File: src/rtl/sync_control.sv
// PCS receive synchronization FSM: aligns code-group parity to K28.5 commas,
// declares/withdraws link sync and forwards tagged code-groups on sudi.
module sync_control #(
  parameter int CG_WIDTH     = 10,
  parameter int GOOD_CGS_MAX = 3
) (
  input  logic                rx_clk,
  input  logic                mr_main_reset,
  input  logic [CG_WIDTH-1:0] code_group_in,
  input  logic                cg_invalid,
  input  logic                signal_detect,
  output logic [CG_WIDTH:0]   sudi,
  output logic                sync_status,
  output logic [3:0]          sync_state
);

  typedef enum logic [3:0] {
    ST_LOS  = 4'd0,
    ST_CD1  = 4'd1,
    ST_AS1  = 4'd2,
    ST_CD2  = 4'd3,
    ST_AS2  = 4'd4,
    ST_CD3  = 4'd5,
    ST_SA1  = 4'd6,
    ST_SA2  = 4'd7,
    ST_SA2A = 4'd8,
    ST_SA3  = 4'd9,
    ST_SA3A = 4'd10,
    ST_SA4  = 4'd11,
    ST_SA4A = 4'd12
  } state_t;

  localparam logic [1:0] GOOD_MAX_C = 2'(GOOD_CGS_MAX);

  // K28.5 in either running disparity
  function automatic logic is_comma(input logic [CG_WIDTH-1:0] cg);
    return (cg == 10'b0011111010) || (cg == 10'b1100000101);
  endfunction

  function automatic logic is_sync_state(input state_t st);
    return (st == ST_SA1)  || (st == ST_SA2)  || (st == ST_SA2A) ||
           (st == ST_SA3)  || (st == ST_SA3A) || (st == ST_SA4)  ||
           (st == ST_SA4A);
  endfunction

  state_t              state_r;
  state_t              fsm_nxt_s;
  state_t              state_nxt_s;
  logic                rx_even_r;
  logic                rx_even_nxt_s;
  logic [1:0]          good_cgs_r;
  logic [1:0]          good_cgs_nxt_s;
  logic [CG_WIDTH:0]   sudi_r;
  logic                sync_status_r;
  logic                comma_s;
  logic                cgbad_s;
  logic                good_max_s;

  // Code-group classification against the current parity
  always_comb begin
    comma_s    = is_comma(code_group_in);
    cgbad_s    = cg_invalid | (comma_s & rx_even_r);
    good_max_s = (good_cgs_r == GOOD_MAX_C);
  end

  // Next-state logic; loss of signal overrides every transition
  always_comb begin
    fsm_nxt_s = ST_LOS;
    case (state_r)
      ST_LOS:  fsm_nxt_s = comma_s ? ST_CD1 : ST_LOS;
      ST_CD1:  fsm_nxt_s = (!comma_s && !cg_invalid) ? ST_AS1 : ST_LOS;
      ST_CD2:  fsm_nxt_s = (!comma_s && !cg_invalid) ? ST_AS2 : ST_LOS;
      ST_CD3:  fsm_nxt_s = (!comma_s && !cg_invalid) ? ST_SA1 : ST_LOS;
      ST_AS1: begin
        if (cgbad_s)                      fsm_nxt_s = ST_LOS;
        else if (comma_s && !rx_even_r)   fsm_nxt_s = ST_CD2;
        else                              fsm_nxt_s = ST_AS1;
      end
      ST_AS2: begin
        if (cgbad_s)                      fsm_nxt_s = ST_LOS;
        else if (comma_s && !rx_even_r)   fsm_nxt_s = ST_CD3;
        else                              fsm_nxt_s = ST_AS2;
      end
      ST_SA1:  fsm_nxt_s = cgbad_s ? ST_SA2 : ST_SA1;
      ST_SA2:  fsm_nxt_s = cgbad_s ? ST_SA3 : ST_SA2A;
      ST_SA3:  fsm_nxt_s = cgbad_s ? ST_SA4 : ST_SA3A;
      ST_SA4:  fsm_nxt_s = cgbad_s ? ST_LOS : ST_SA4A;
      ST_SA2A: begin
        if (cgbad_s)         fsm_nxt_s = ST_SA3;
        else if (good_max_s) fsm_nxt_s = ST_SA1;
        else                 fsm_nxt_s = ST_SA2A;
      end
      ST_SA3A: begin
        if (cgbad_s)         fsm_nxt_s = ST_SA4;
        else if (good_max_s) fsm_nxt_s = ST_SA2;
        else                 fsm_nxt_s = ST_SA3A;
      end
      ST_SA4A: begin
        if (cgbad_s)         fsm_nxt_s = ST_LOS;
        else if (good_max_s) fsm_nxt_s = ST_SA3;
        else                 fsm_nxt_s = ST_SA4A;
      end
      default: fsm_nxt_s = ST_LOS;
    endcase
    if (signal_detect) begin
      state_nxt_s = fsm_nxt_s;
    end else begin
      state_nxt_s = ST_LOS;
    end
  end

  // Parity tag and good-code-group counter for the state being entered
  always_comb begin
    rx_even_nxt_s  = ~rx_even_r;
    good_cgs_nxt_s = good_cgs_r;
    case (state_nxt_s)
      ST_CD1, ST_CD2, ST_CD3: rx_even_nxt_s = 1'b1;
      default:                rx_even_nxt_s = ~rx_even_r;
    endcase
    case (state_nxt_s)
      ST_SA2, ST_SA3:            good_cgs_nxt_s = 2'd0;
      ST_SA2A, ST_SA3A, ST_SA4A: good_cgs_nxt_s = (good_cgs_r == 2'd3) ? 2'd3 : good_cgs_r + 2'd1;
      default:                   good_cgs_nxt_s = good_cgs_r;
    endcase
  end

  // State and output registers with synchronous active-low reset
  always_ff @(posedge rx_clk) begin
    if (!mr_main_reset) begin
      state_r       <= ST_LOS;
      rx_even_r     <= 1'b0;
      good_cgs_r    <= 2'd0;
      sudi_r        <= '0;
      sync_status_r <= 1'b0;
    end else begin
      state_r       <= state_nxt_s;
      rx_even_r     <= rx_even_nxt_s;
      good_cgs_r    <= good_cgs_nxt_s;
      sudi_r        <= {code_group_in, rx_even_nxt_s};
      sync_status_r <= is_sync_state(state_nxt_s);
    end
  end

  assign sudi        = sudi_r;
  assign sync_status = sync_status_r;
  assign sync_state  = state_r;

endmodule
File: config.mk
export PLATFORM = ihp-sg13g2
export DESIGN_NAME = sync_control
export DESIGN_NICKNAME = d
export VERILOG_FILES = /design/src/rtl/sync_control.sv
export SDC_FILE = /design/constraint.sdc
export NUM_CORES = 1
export LEC_CHECK = 0
export BUFFER_PORTS_ARGS = -buffer_cell sg13g2_buf_2
export CAP_MARGIN = 20
export CORE_AREA = 25 25 88 91
export DETAILED_ROUTE_END_ITERATION = 16
export DIE_AREA = 0 0 113 116
export PLACE_DENSITY = 0.73
export RECOVER_POWER = 25
export SYNTH_ARGS = -nofsm -noshare
export SYNTH_HDL_FRONTEND = slang
export SYNTH_SLANG_ARGS = --single-unit
export TNS_END_PERCENT = 10
File: constraint.sdc
create_clock -name rx_clk -period 2.38 [get_ports rx_clk]
set_clock_uncertainty 0.1 [all_clocks]
set_input_delay 0.476 -clock rx_clk [delete_from_list [all_inputs] [get_ports rx_clk]]
set_output_delay 0.476 -clock rx_clk [all_outputs]
set_load 0.02 [all_outputs]
; ---- Word level (Yosys, flattened, before mapping)
; Index checks and enable logic that the tools add are counted.
[word_totals]
regBits = 19
input_bits = 14
output_inout_bits = 16
word_cells = 74
[op_classes]
addsub = 1
n_eq_ne = 25
n_mux = 23
bitwise = 3
reduce_logical = 17
[op_table]
columns = cell, count
row1 = $pmux W4 S13, 1
row2 = $eq A4 B4 Y1 const B, 10
row3 = $eq A4 B3 Y1 const B, 7
row4 = $mux W4, 7
row5 = $eq A4 B2 Y1 const B, 3
row6 = $mux W3, 4
row7 = $eq A10 B10 Y1 const B, 1
row8 = $eq A10 B8 Y1 const B, 1
row9 = $eq A4 B1 Y1 const B, 2
row10 = $logic_or A1 B1 Y1, 7
row11 = $mux W1, 7
row12 = $mux W2, 3
row13 = $reduce_or A3 Y1, 2
row14 = $logic_not A4 Y1, 1
row15 = $pmux W2 S2, 1
row16 = $logic_not A1 Y1, 3
row17 = $add A2 B1 Y2 const B, 1
row18 = $eq A2 B2 Y1 const B, 1
row19 = $logic_and A1 B1 Y1, 2
row20 = $reduce_bool A2 Y1, 1
row21 = $reduce_or A2 Y1, 1
row22 = $and A1 B1 Y1, 1
row23 = $not A1 Y1, 1
row24 = $or A1 B1 Y1, 1

; ---- Depth between registers and ports, before layout
; Gate-level depths: netlist (run 1).
[depth]
ltp_word = 14
ltp_mapped = 9
ltp_nobuf = 8

; ---- Worst setup path after synthesis (run 1)
; OpenSTA, ideal clock, no wires.
[synth_timing]
path_type = input to register
start = in code_group_in[1]
end = reg good_cgs_r[1]
setup_ns = 0.138
arrival_time_ns = 1.577
required_time_ns = 2.142
path_slack_ns = 0.565
cell_stages = 9
n_path_buf = 1
path_cell_list = and4_1 and4_1 a221oi_1 buf_2 mux2_1 nand3_1 nand2_2 mux2_1 a221oi_1
[synth_via]
elab_chain_len = 10
elab_cells_between_ends = 34
cone_classes = eq/ne: 7 / mux: 18 / bitwise: 2 / reduce/logical: 7
[synth_rtl]
columns = item, line_no
row1 = start: declaration, 9  ; input logic [CG_WIDTH-1:0] code_group_in,
row2 = $eq A10 B8 Y1 or $eq A10 B10 Y1 (tied branches), 37  ; return (cg == 10'b0011111010) || (cg == 10'b1100000101);
row3 = $logic_or A1 B1 Y1 *, 37
row4 = "$and A1 B1 Y1, or another cell as far along", 62  ; cgbad_s = cg_invalid | (comma_s & rx_even_r);
row5 = "$or A1 B1 Y1, or another cell as far along", 62
row6 = "$mux W4, or another cell as far along", 99  ; if (cgbad_s) fsm_nxt_s = ST_LOS;
row7 = $pmux W4 S13 *, 69  ; case (state_r)
row8 = $mux W4 *, 105  ; if (signal_detect) begin
row9 = $eq A4 B4 Y1 or $eq A4 B3 Y1 (tied branches), 120  ; case (state_nxt_s)
row10 = $reduce_or A3 Y1 or $reduce_or A2 Y1 (tied branches), 120
row11 = $pmux W2 S2 or $reduce_bool A2 Y1 (tied branches), n/a
row12 = end signal: assignment, 138  ; good_cgs_r <= good_cgs_nxt_s;
row13 = end: declaration, 51  ; logic [1:0] good_cgs_r;
; Every way passes the cells marked *; elsewhere a longest branch is shown, timed or not.
; A chain may end at the register's enable or synchronous reset.

; ---- Worst setup path in the final report (run 1)
; Same ends and word-level chain as after synthesis.

==> out/metrics.yaml, run 1 <==
vdd_drop_max_mv: 2.09
cap_violations: 0
antenna_cells: 0
wl_mm: 3.68
dp_hpwl_mm: 3.08
ant_nets: 0
clock_sinks: 18
worstPathMaxFanout: 7
grt_max_degree: 9
crit_path_start_kind: "input pin"
rr_worst_depth: 8
r2r_setup_slack_ns: 0.67
grt_antenna_before_repair: 0
io_buffers: 29
io_pins: 30
layout_commonest_cell: "buf_2"
numCtsBuffers: 5
min_period_ns: 1.93
crit_type: "input pin to flop"
die_height_um: 116
grt_pass1_vias: 950
viasPerCell: 5.35
finalHoldViolCount: 0
area_delta_synth_final_pct: 22.0
globalRoute.totalOverflow: 0
htreeDepth: 2
top_layer_used: "Metal4"
synthFlopType: "dfrbpq_1"
drive_above_1_share: 0.212
layout_common_cells: "buf_2 (33), dfrbpq_1 (18), tiehi (18)"
drv_fanout: 0
cpPeakStageDelay_ns: 0.40
cts_tree: "built"
hold_path_class: "flop to flop"
seq_area_frac_synth: 0.473
cts-resized-gates: 0
wl_metal2_mm: 1.97
nNetsFinal: 184
n_tap_cell: 0
cp-startpoint: "code_group_in[1]"
path_buf_inv: 1
cts-root-buf: "buf_2"
grt_pass1_wl_mm: 5.88
rr_startpoint: "sudi[0]"
cp_top_family: "compound AO/OA/AOI/OAI gates"
clockBufferDepth: 2
p_leak_nw: 117
wl_metal3_mm: 1.62
design.die.area_um2: 13100
fp.coreArea_um2: 4010
postSynthAreaPerCell_um2: 15.7
ys_types: 29
cp_num_cells: 9
power_density_nw_per_um2: 250
crit_path_end_kind: "flop"
crit_end: "good_cgs_r[1]"
grt_usage: 0.0410
vias: 910
netlist_area_um2: 1870
final_area_um2: 2280
syn_inst: 119
wl_per_cell_um: 21.6
clk_latency_ns: 0.19
postCtsSetupRepairBufs: 0
reg2reg_to: "good_cgs_r[1]"
synth_warnings: 1
worstPathRequired_ns: 2.34
drtIter0Drc: 95
cp.arrival_ns: 1.89
synth_seq_cells: 18
rsz0062_at_grt: "no"
hp-start: "good_cgs_r[1]"
remaining_drc_errors: 0
path_cells: "buf_2 -> and4_1 -> and4_1 -> a221oi_1 -> mux2_1 -> nand3_1 -> nand2_2 -> mux2_1 -> a221oi_1"
fin_crit_sh: 0.812
die_w_um: 113
slew_violations: 0
cp_slowest_cell: "a221oi_1"
fmax_mhz: 518
rows: 17
place_area_um2: 2220
worst_pin_slew_ns: 0.448
setup_tns_ns: 0
setup_viol_count_final: 0
wl_metal4_um: 94
fin_util: 0.567
cts.clk_slew.worst_paths_ns: 0.06
gp_congestion: 0.557
start_util: 0.465
max_slew_margin: 0.821
status: "complete, no violations"
hold_buffers: 0
first_pass_iters: 4
==> Yosys cell counts (2+ instances only) <==
cell	count	area share
dfrbpq_1	18	0.47
a21o_1	2	0.014
nor2b_1	2	0.0097
nand4_1	5	0.029
inv_1	6	0.018
a22oi_1	5	0.029
buf_4	2	0.016
nand3_1	4	0.019
buf_1	2	0.0078
o21ai_1	7	0.034
nor3_1	2	0.0097
a221oi_1	3	0.023
and3_1	2	0.014
and2_1	17	0.083
nand2_1	7	0.027
mux2_1	3	0.029
and4_1	3	0.023
nor2_1	12	0.047
nand2b_1	4	0.019
or2_1	3	0.015
or4_1	2	0.016
==> cell families after synthesis <==
group,after synthesis,synth area share
other,1,0.00389
muxes,3,0.0292
xor gates and xnor gates,1,0.00778
DFF,18,0.473
buffers and inverters,12,0.0496
AOI/OAI and AO/OA,18,0.105
and+or+nand+nor,66,0.332
==> worst min path at each step <==
stage               depth (start not counted)       endpoint
floorplan                                   2  good_cgs_r[1]
global placement                            2  good_cgs_r[1]
detailed placement                          2  good_cgs_r[1]
CTS                                         2  good_cgs_r[1]
global route                                2  good_cgs_r[1]
finish                                      2  good_cgs_r[1]
==> stage by stage <==
stage	power (mW)	hold slack (ns)	cells	setup slack, ns
2_1_floorplan	0.444	0.201	136	0.565
3_3_place_gp	0.463	0.224	163	0.337
3_5_place_dp	0.464	0.252	163	0.281
4_1_cts	0.573	0.270	170	0.472
5_1_grt	0.594	0.300	170	0.328
6_report	0.568	0.262	170	0.448
==> tightest hold or removal path, cell delays in order, from the launching register on <==
cell,delay (ns)
dfrbpq_1,0.20
inv_1,0.06
a221oi_1,0.07
==> metal layers <==
layer / vias to the layer above / GRT usage
Metal3: 21 / 0.0633
Metal1: 506 / -
Metal5: - / 0
Metal4: 0 / 0
Metal2: 383 / 0.105
==> layout make-up <==
type / count / area, um^2
fillers: 229 / 1730
clock buffers: 5 / 45.4
multi-input cells: 88 / 884
inverters: 7 / 39.9
clock inverters: 2 / 10.9
flip-flops and latches: 18 / 882
tie cells: 18 / 131
repair buffers: 32 / 283
==> registers in the layout, summed over array words and instances, names as in the netlist <==
register / count
sudi: 11
sync_state: 4
sync_status: 1
good_cgs_r: 2
==> power by group <==
part,internal [mW],switching [mW]
Clock,0.0442,0.0667
Sequential,0.416,0.00160
Combinational,0.0166,0.0233
Total,0.476,0.0917
Note: power is estimated with default switching activity, not from simulation.
==> inputs of run 2 (changes only) <==
--- a/config.mk
+++ b/config.mk
@@ -5,12 +5,13 @@
 export SDC_FILE = /design/constraint.sdc
 export NUM_CORES = 1
 export LEC_CHECK = 0
+export ABC_AREA = 1
 export BUFFER_PORTS_ARGS = -buffer_cell sg13g2_buf_2
 export CAP_MARGIN = 20
 export CORE_AREA = 25 25 88 91
 export DETAILED_ROUTE_END_ITERATION = 16
 export DIE_AREA = 0 0 113 116
-export PLACE_DENSITY = 0.73
+export PLACE_DENSITY = 0.74
 export RECOVER_POWER = 25
 export SYNTH_ARGS = -nofsm -noshare
 export SYNTH_HDL_FRONTEND = slang
==> constraint.sdc (replaced) <==
create_clock -name rx_clk -period 1.9 [get_ports rx_clk]
set_clock_uncertainty 0.1 [all_clocks]
set_input_delay 0.38 -clock rx_clk [delete_from_list [all_inputs] [get_ports rx_clk]]
set_output_delay 0.38 -clock rx_clk [all_outputs]
set_load 0.02 [all_outputs]
==> run 2 against run 1 <==
  * Largest power group unchanged
  * Routed wire length increased by 2.0%
  * Clock-buffer cell count unchanged
  * Flip-flop and latch count unchanged
  * First-iteration DRC count decreased by 71%
  * Critical endpoint is now good_cgs_r[0]
==> out/metrics.yaml, run 2 <==
hold_buffers: 0  # unchanged
synth_common_cells: "nand2_1 (36), inv_1 (26), dfrbpq_1 (18)"  # was dfrbpq_1 (18), and2_1 (17), nor2_1 (12)
netlist_area_um2: 1920  # was 1870 um^2
wl_mm: 3.75  # was 3.68 mm
stdcell_count: 201  # was 170
hold_slack_ns: 0.204  # was 0.262 ns
synth_most_common_cell: "nand2_1"  # was dfrbpq_1
reg2reg_to: "good_cgs_r[0]"  # was good_cgs_r[1]
numCtsBuffers: 5  # unchanged
grt_max_degree: 9  # unchanged
layout_commonest_cell: "nand2_1"  # was buf_2
worstPathMaxFanout: 7  # unchanged
vias: 1003  # was 910
status: "complete, no violations"  # unchanged
crit_type: "input pin to flop"  # unchanged
rr_startpoint: "sync_state[3]"  # was sudi[0]
rr_worst_depth: 11  # was 8
first_pass_iters: 4  # unchanged
seq_area_frac_synth: 0.459  # was 0.473
ys_types: 23  # was 29
crit_top_cell: "nand3_1"
cts.clk_slew.worst_paths_ns: 0.05  # was 0.06 ns
seqPwrFrac: 0.729  # was 0.734
cap_violations: 0  # unchanged
clk_latency_ns: 0.20  # was 0.19 ns
layout_common_cells: "nand2_1 (36), buf_2 (33), inv_1 (28)"  # was buf_2 (33), dfrbpq_1 (18), tiehi (18)
postCtsSetupRepairBufs: 0  # unchanged
cts-resized-gates: 0  # unchanged
wl_per_cell_um: 18.7  # was 21.6 um
hold_path_class: "flop to flop"  # unchanged
remaining_drc_errors: 0  # unchanged
area_delta_synth_final_pct: 22.5  # was 22.0%
wl_metal4_um: 126  # was 94 um
grt_pass1_vias: 1038  # was 950
syn_inst: 149  # was 119
io_buffers: 29  # unchanged
synth_seq_cells: 18  # unchanged
fin_ws_ns: 0.312  # was 0.448 ns
p_leak_nw: 109  # was 117 nW
io_pins: 30  # unchanged
start_util: 0.480  # was 0.465
pre_cts_ws_ns: 0.140  # was 0.281 ns
drv_fanout: 0  # unchanged
drive_above_1_share: 0.239  # was 0.212
cts-root-buf: "buf_2"  # unchanged
synth_warnings: 1  # unchanged
viasPerCell: 4.99  # was 5.35
gp_congestion: 0.500  # was 0.557
ant_nets: 0  # unchanged
clock_sinks: 18  # unchanged
crit_path_end_kind: "flop"  # unchanged
vdd_drop_max_mv: 4.32  # was 2.09 mV
crit_path_start_kind: "input pin"  # unchanged
fin_crit_sh: 0.836
rsz0062_at_grt: "no"  # unchanged
dp.cells: 194  # was 163
power.switching_uw: 121  # was 91.7 uW
drtIter0Drc: 28  # was 95
fmax_mhz: 630
p_comb_frac: 0.077  # was 0.070
grt_antenna_before_repair: 0  # unchanged
yosysTopAreaCellShare: 0.459  # was 0.473
worst_pin_slew_ns: 0.303  # was 0.448 ns
p_clk_frac: 0.194  # was 0.195
postSynthAreaPerCell_um2: 12.9  # was 15.7 um^2
die_height_um: 116  # unchanged
path_cells: "buf_2 -> inv_4 -> nand2_2 -> nor2_2 -> nand3_1 -> nand3_1 -> nand2_2 -> nand3_1 -> nand2_1 -> nor2_2 -> nor2b_2 -> nand3_1 -> nand3_1 -> a21oi_1"  # was buf_2 -> and4_1 -> and4_1 -> a221oi_1 -> mux2_1 -> nand3_1 -> nand2_2 -> mux2_1 -> a221oi_1
largest_reg_flops: 11  # unchanged
htreeDepth: 2  # unchanged
cp-startpoint: "code_group_in[9]"  # was code_group_in[1]
power_density_nw_per_um2: 304  # was 250 nW/um^2
worstPathRequired_ns: 1.87  # was 2.34 ns
clockBufferDepth: 2  # unchanged
crit_end: "good_cgs_r[0]"  # was good_cgs_r[1]
cts_tree: "built"  # unchanged
design.die.area_um2: 13100  # unchanged
power_uw: 717  # was 568 uW
dp_hpwl_mm: 3.15  # was 3.08 mm
grt_pass1_wl_mm: 6.24  # was 5.88 mm
antenna_cells: 0  # unchanged
synthTopCellsByArea: "dfrbpq_1 (46%), nand2_1 (14%), inv_1 (7.4%)"  # was dfrbpq_1 (47%), and2_1 (8.3%), nor2_1 (4.7%)
setup_viol_count_final: 0  # unchanged
fp.coreArea_um2: 4010  # unchanged
slew_violations: 0  # unchanged
fin_util: 0.588  # was 0.567
final_area_um2: 2360  # was 2280 um^2
die_w_um: 113  # unchanged
nNetsFinal: 215  # was 184
rows: 17  # unchanged
cpPeakStageDelay_ns: 0.17  # was 0.40 ns
finalHoldViolCount: 0  # unchanged
wl_metal3_mm: 1.54  # was 1.62 mm
globalRoute.totalOverflow: 0  # unchanged
synthFlopType: "dfrbpq_1"  # unchanged
place_area_um2: 2300  # was 2220 um^2
setup_tns_ns: 0  # unchanged
cp.arrival_ns: 1.56  # was 1.89 ns
min_period_ns: 1.59
grt_usage: 0.0447  # was 0.0410
sw_frac_of_total: 0.168  # was 0.161
wl_metal2_mm: 2.08  # was 1.97 mm
yosysTopAreaCell: "dfrbpq_1"  # unchanged
p_int_uw: 596  # was 476 uW
max_slew_margin: 0.879  # was 0.821
r2r_setup_slack_ns: 0.50  # was 0.67 ns
cp_slowest_cell: "nand3_1"  # was a221oi_1
n_tap_cell: 0  # unchanged
run 2: power by group through the flow:
stage | logic (mW) | clock network (mW) | registers [mW]
after floorplan | 0.0224 | 0 | 0.537
after global placement | 0.0538 | 0 | 0.531
after detailed placement | 0.0558 | 0 | 0.531
after CTS | 0.0558 | 0.146 | 0.523
after global routing | 0.0630 | 0.169 | 0.522
final | 0.0550 | 0.139 | 0.523
run 2: cells by family (layout without fill, tap and decap cells):
kind of cell | after synthesis | after routing | share of synthesized area
AOI/OAI and AO/OA | 13 | 13 | 0.0660
DFF | 18 | 18 | 0.459
buffers and inverters | 30 | 65 | 0.0906
and+or+nand+nor | 87 | 87 | 0.381
other | 1 | 18 | 0.00377
run 2: worst max-delay path: cells and delay by family:
family          cells  cell delay (ns)
buf+inv             2             0.11
simple gates       11             0.99
compound gates      1             0.07
run 2: final cells by class:
type,instances,area [um^2]
clock inverters,2,10.9
tie cells,18,131
repair buffers,30,269
inverters,28,160
flip-flops and latches,18,882
fillers,247,1650
clock buffers,5,45.4
multi-input cells,100,860
run 2: worst min-delay path by stage:
stage	start	to	slack (ns)	cells after the start
2_1_floorplan	sudi[0]	sudi[0]	0.17	1
3_3_place_gp	sudi[0]	sudi[0]	0.19	1
3_5_place_dp	sudi[0]	sudi[0]	0.19	1
4_1_cts	sudi[0]	sudi[0]	0.21	1
5_1_grt	code_group_in[2]	sudi[3]	0.20	3
6_report	sudi[0]	sudi[0]	0.20	1
run 2: layer usage:
metal	share of wire	vias to the layer above	global-route usage
Metal1	-	558	-
Metal2	0.56	418	0.117
Metal3	0.41	27	0.0663
Metal4	0.034	0	0
Metal5	0	-	0
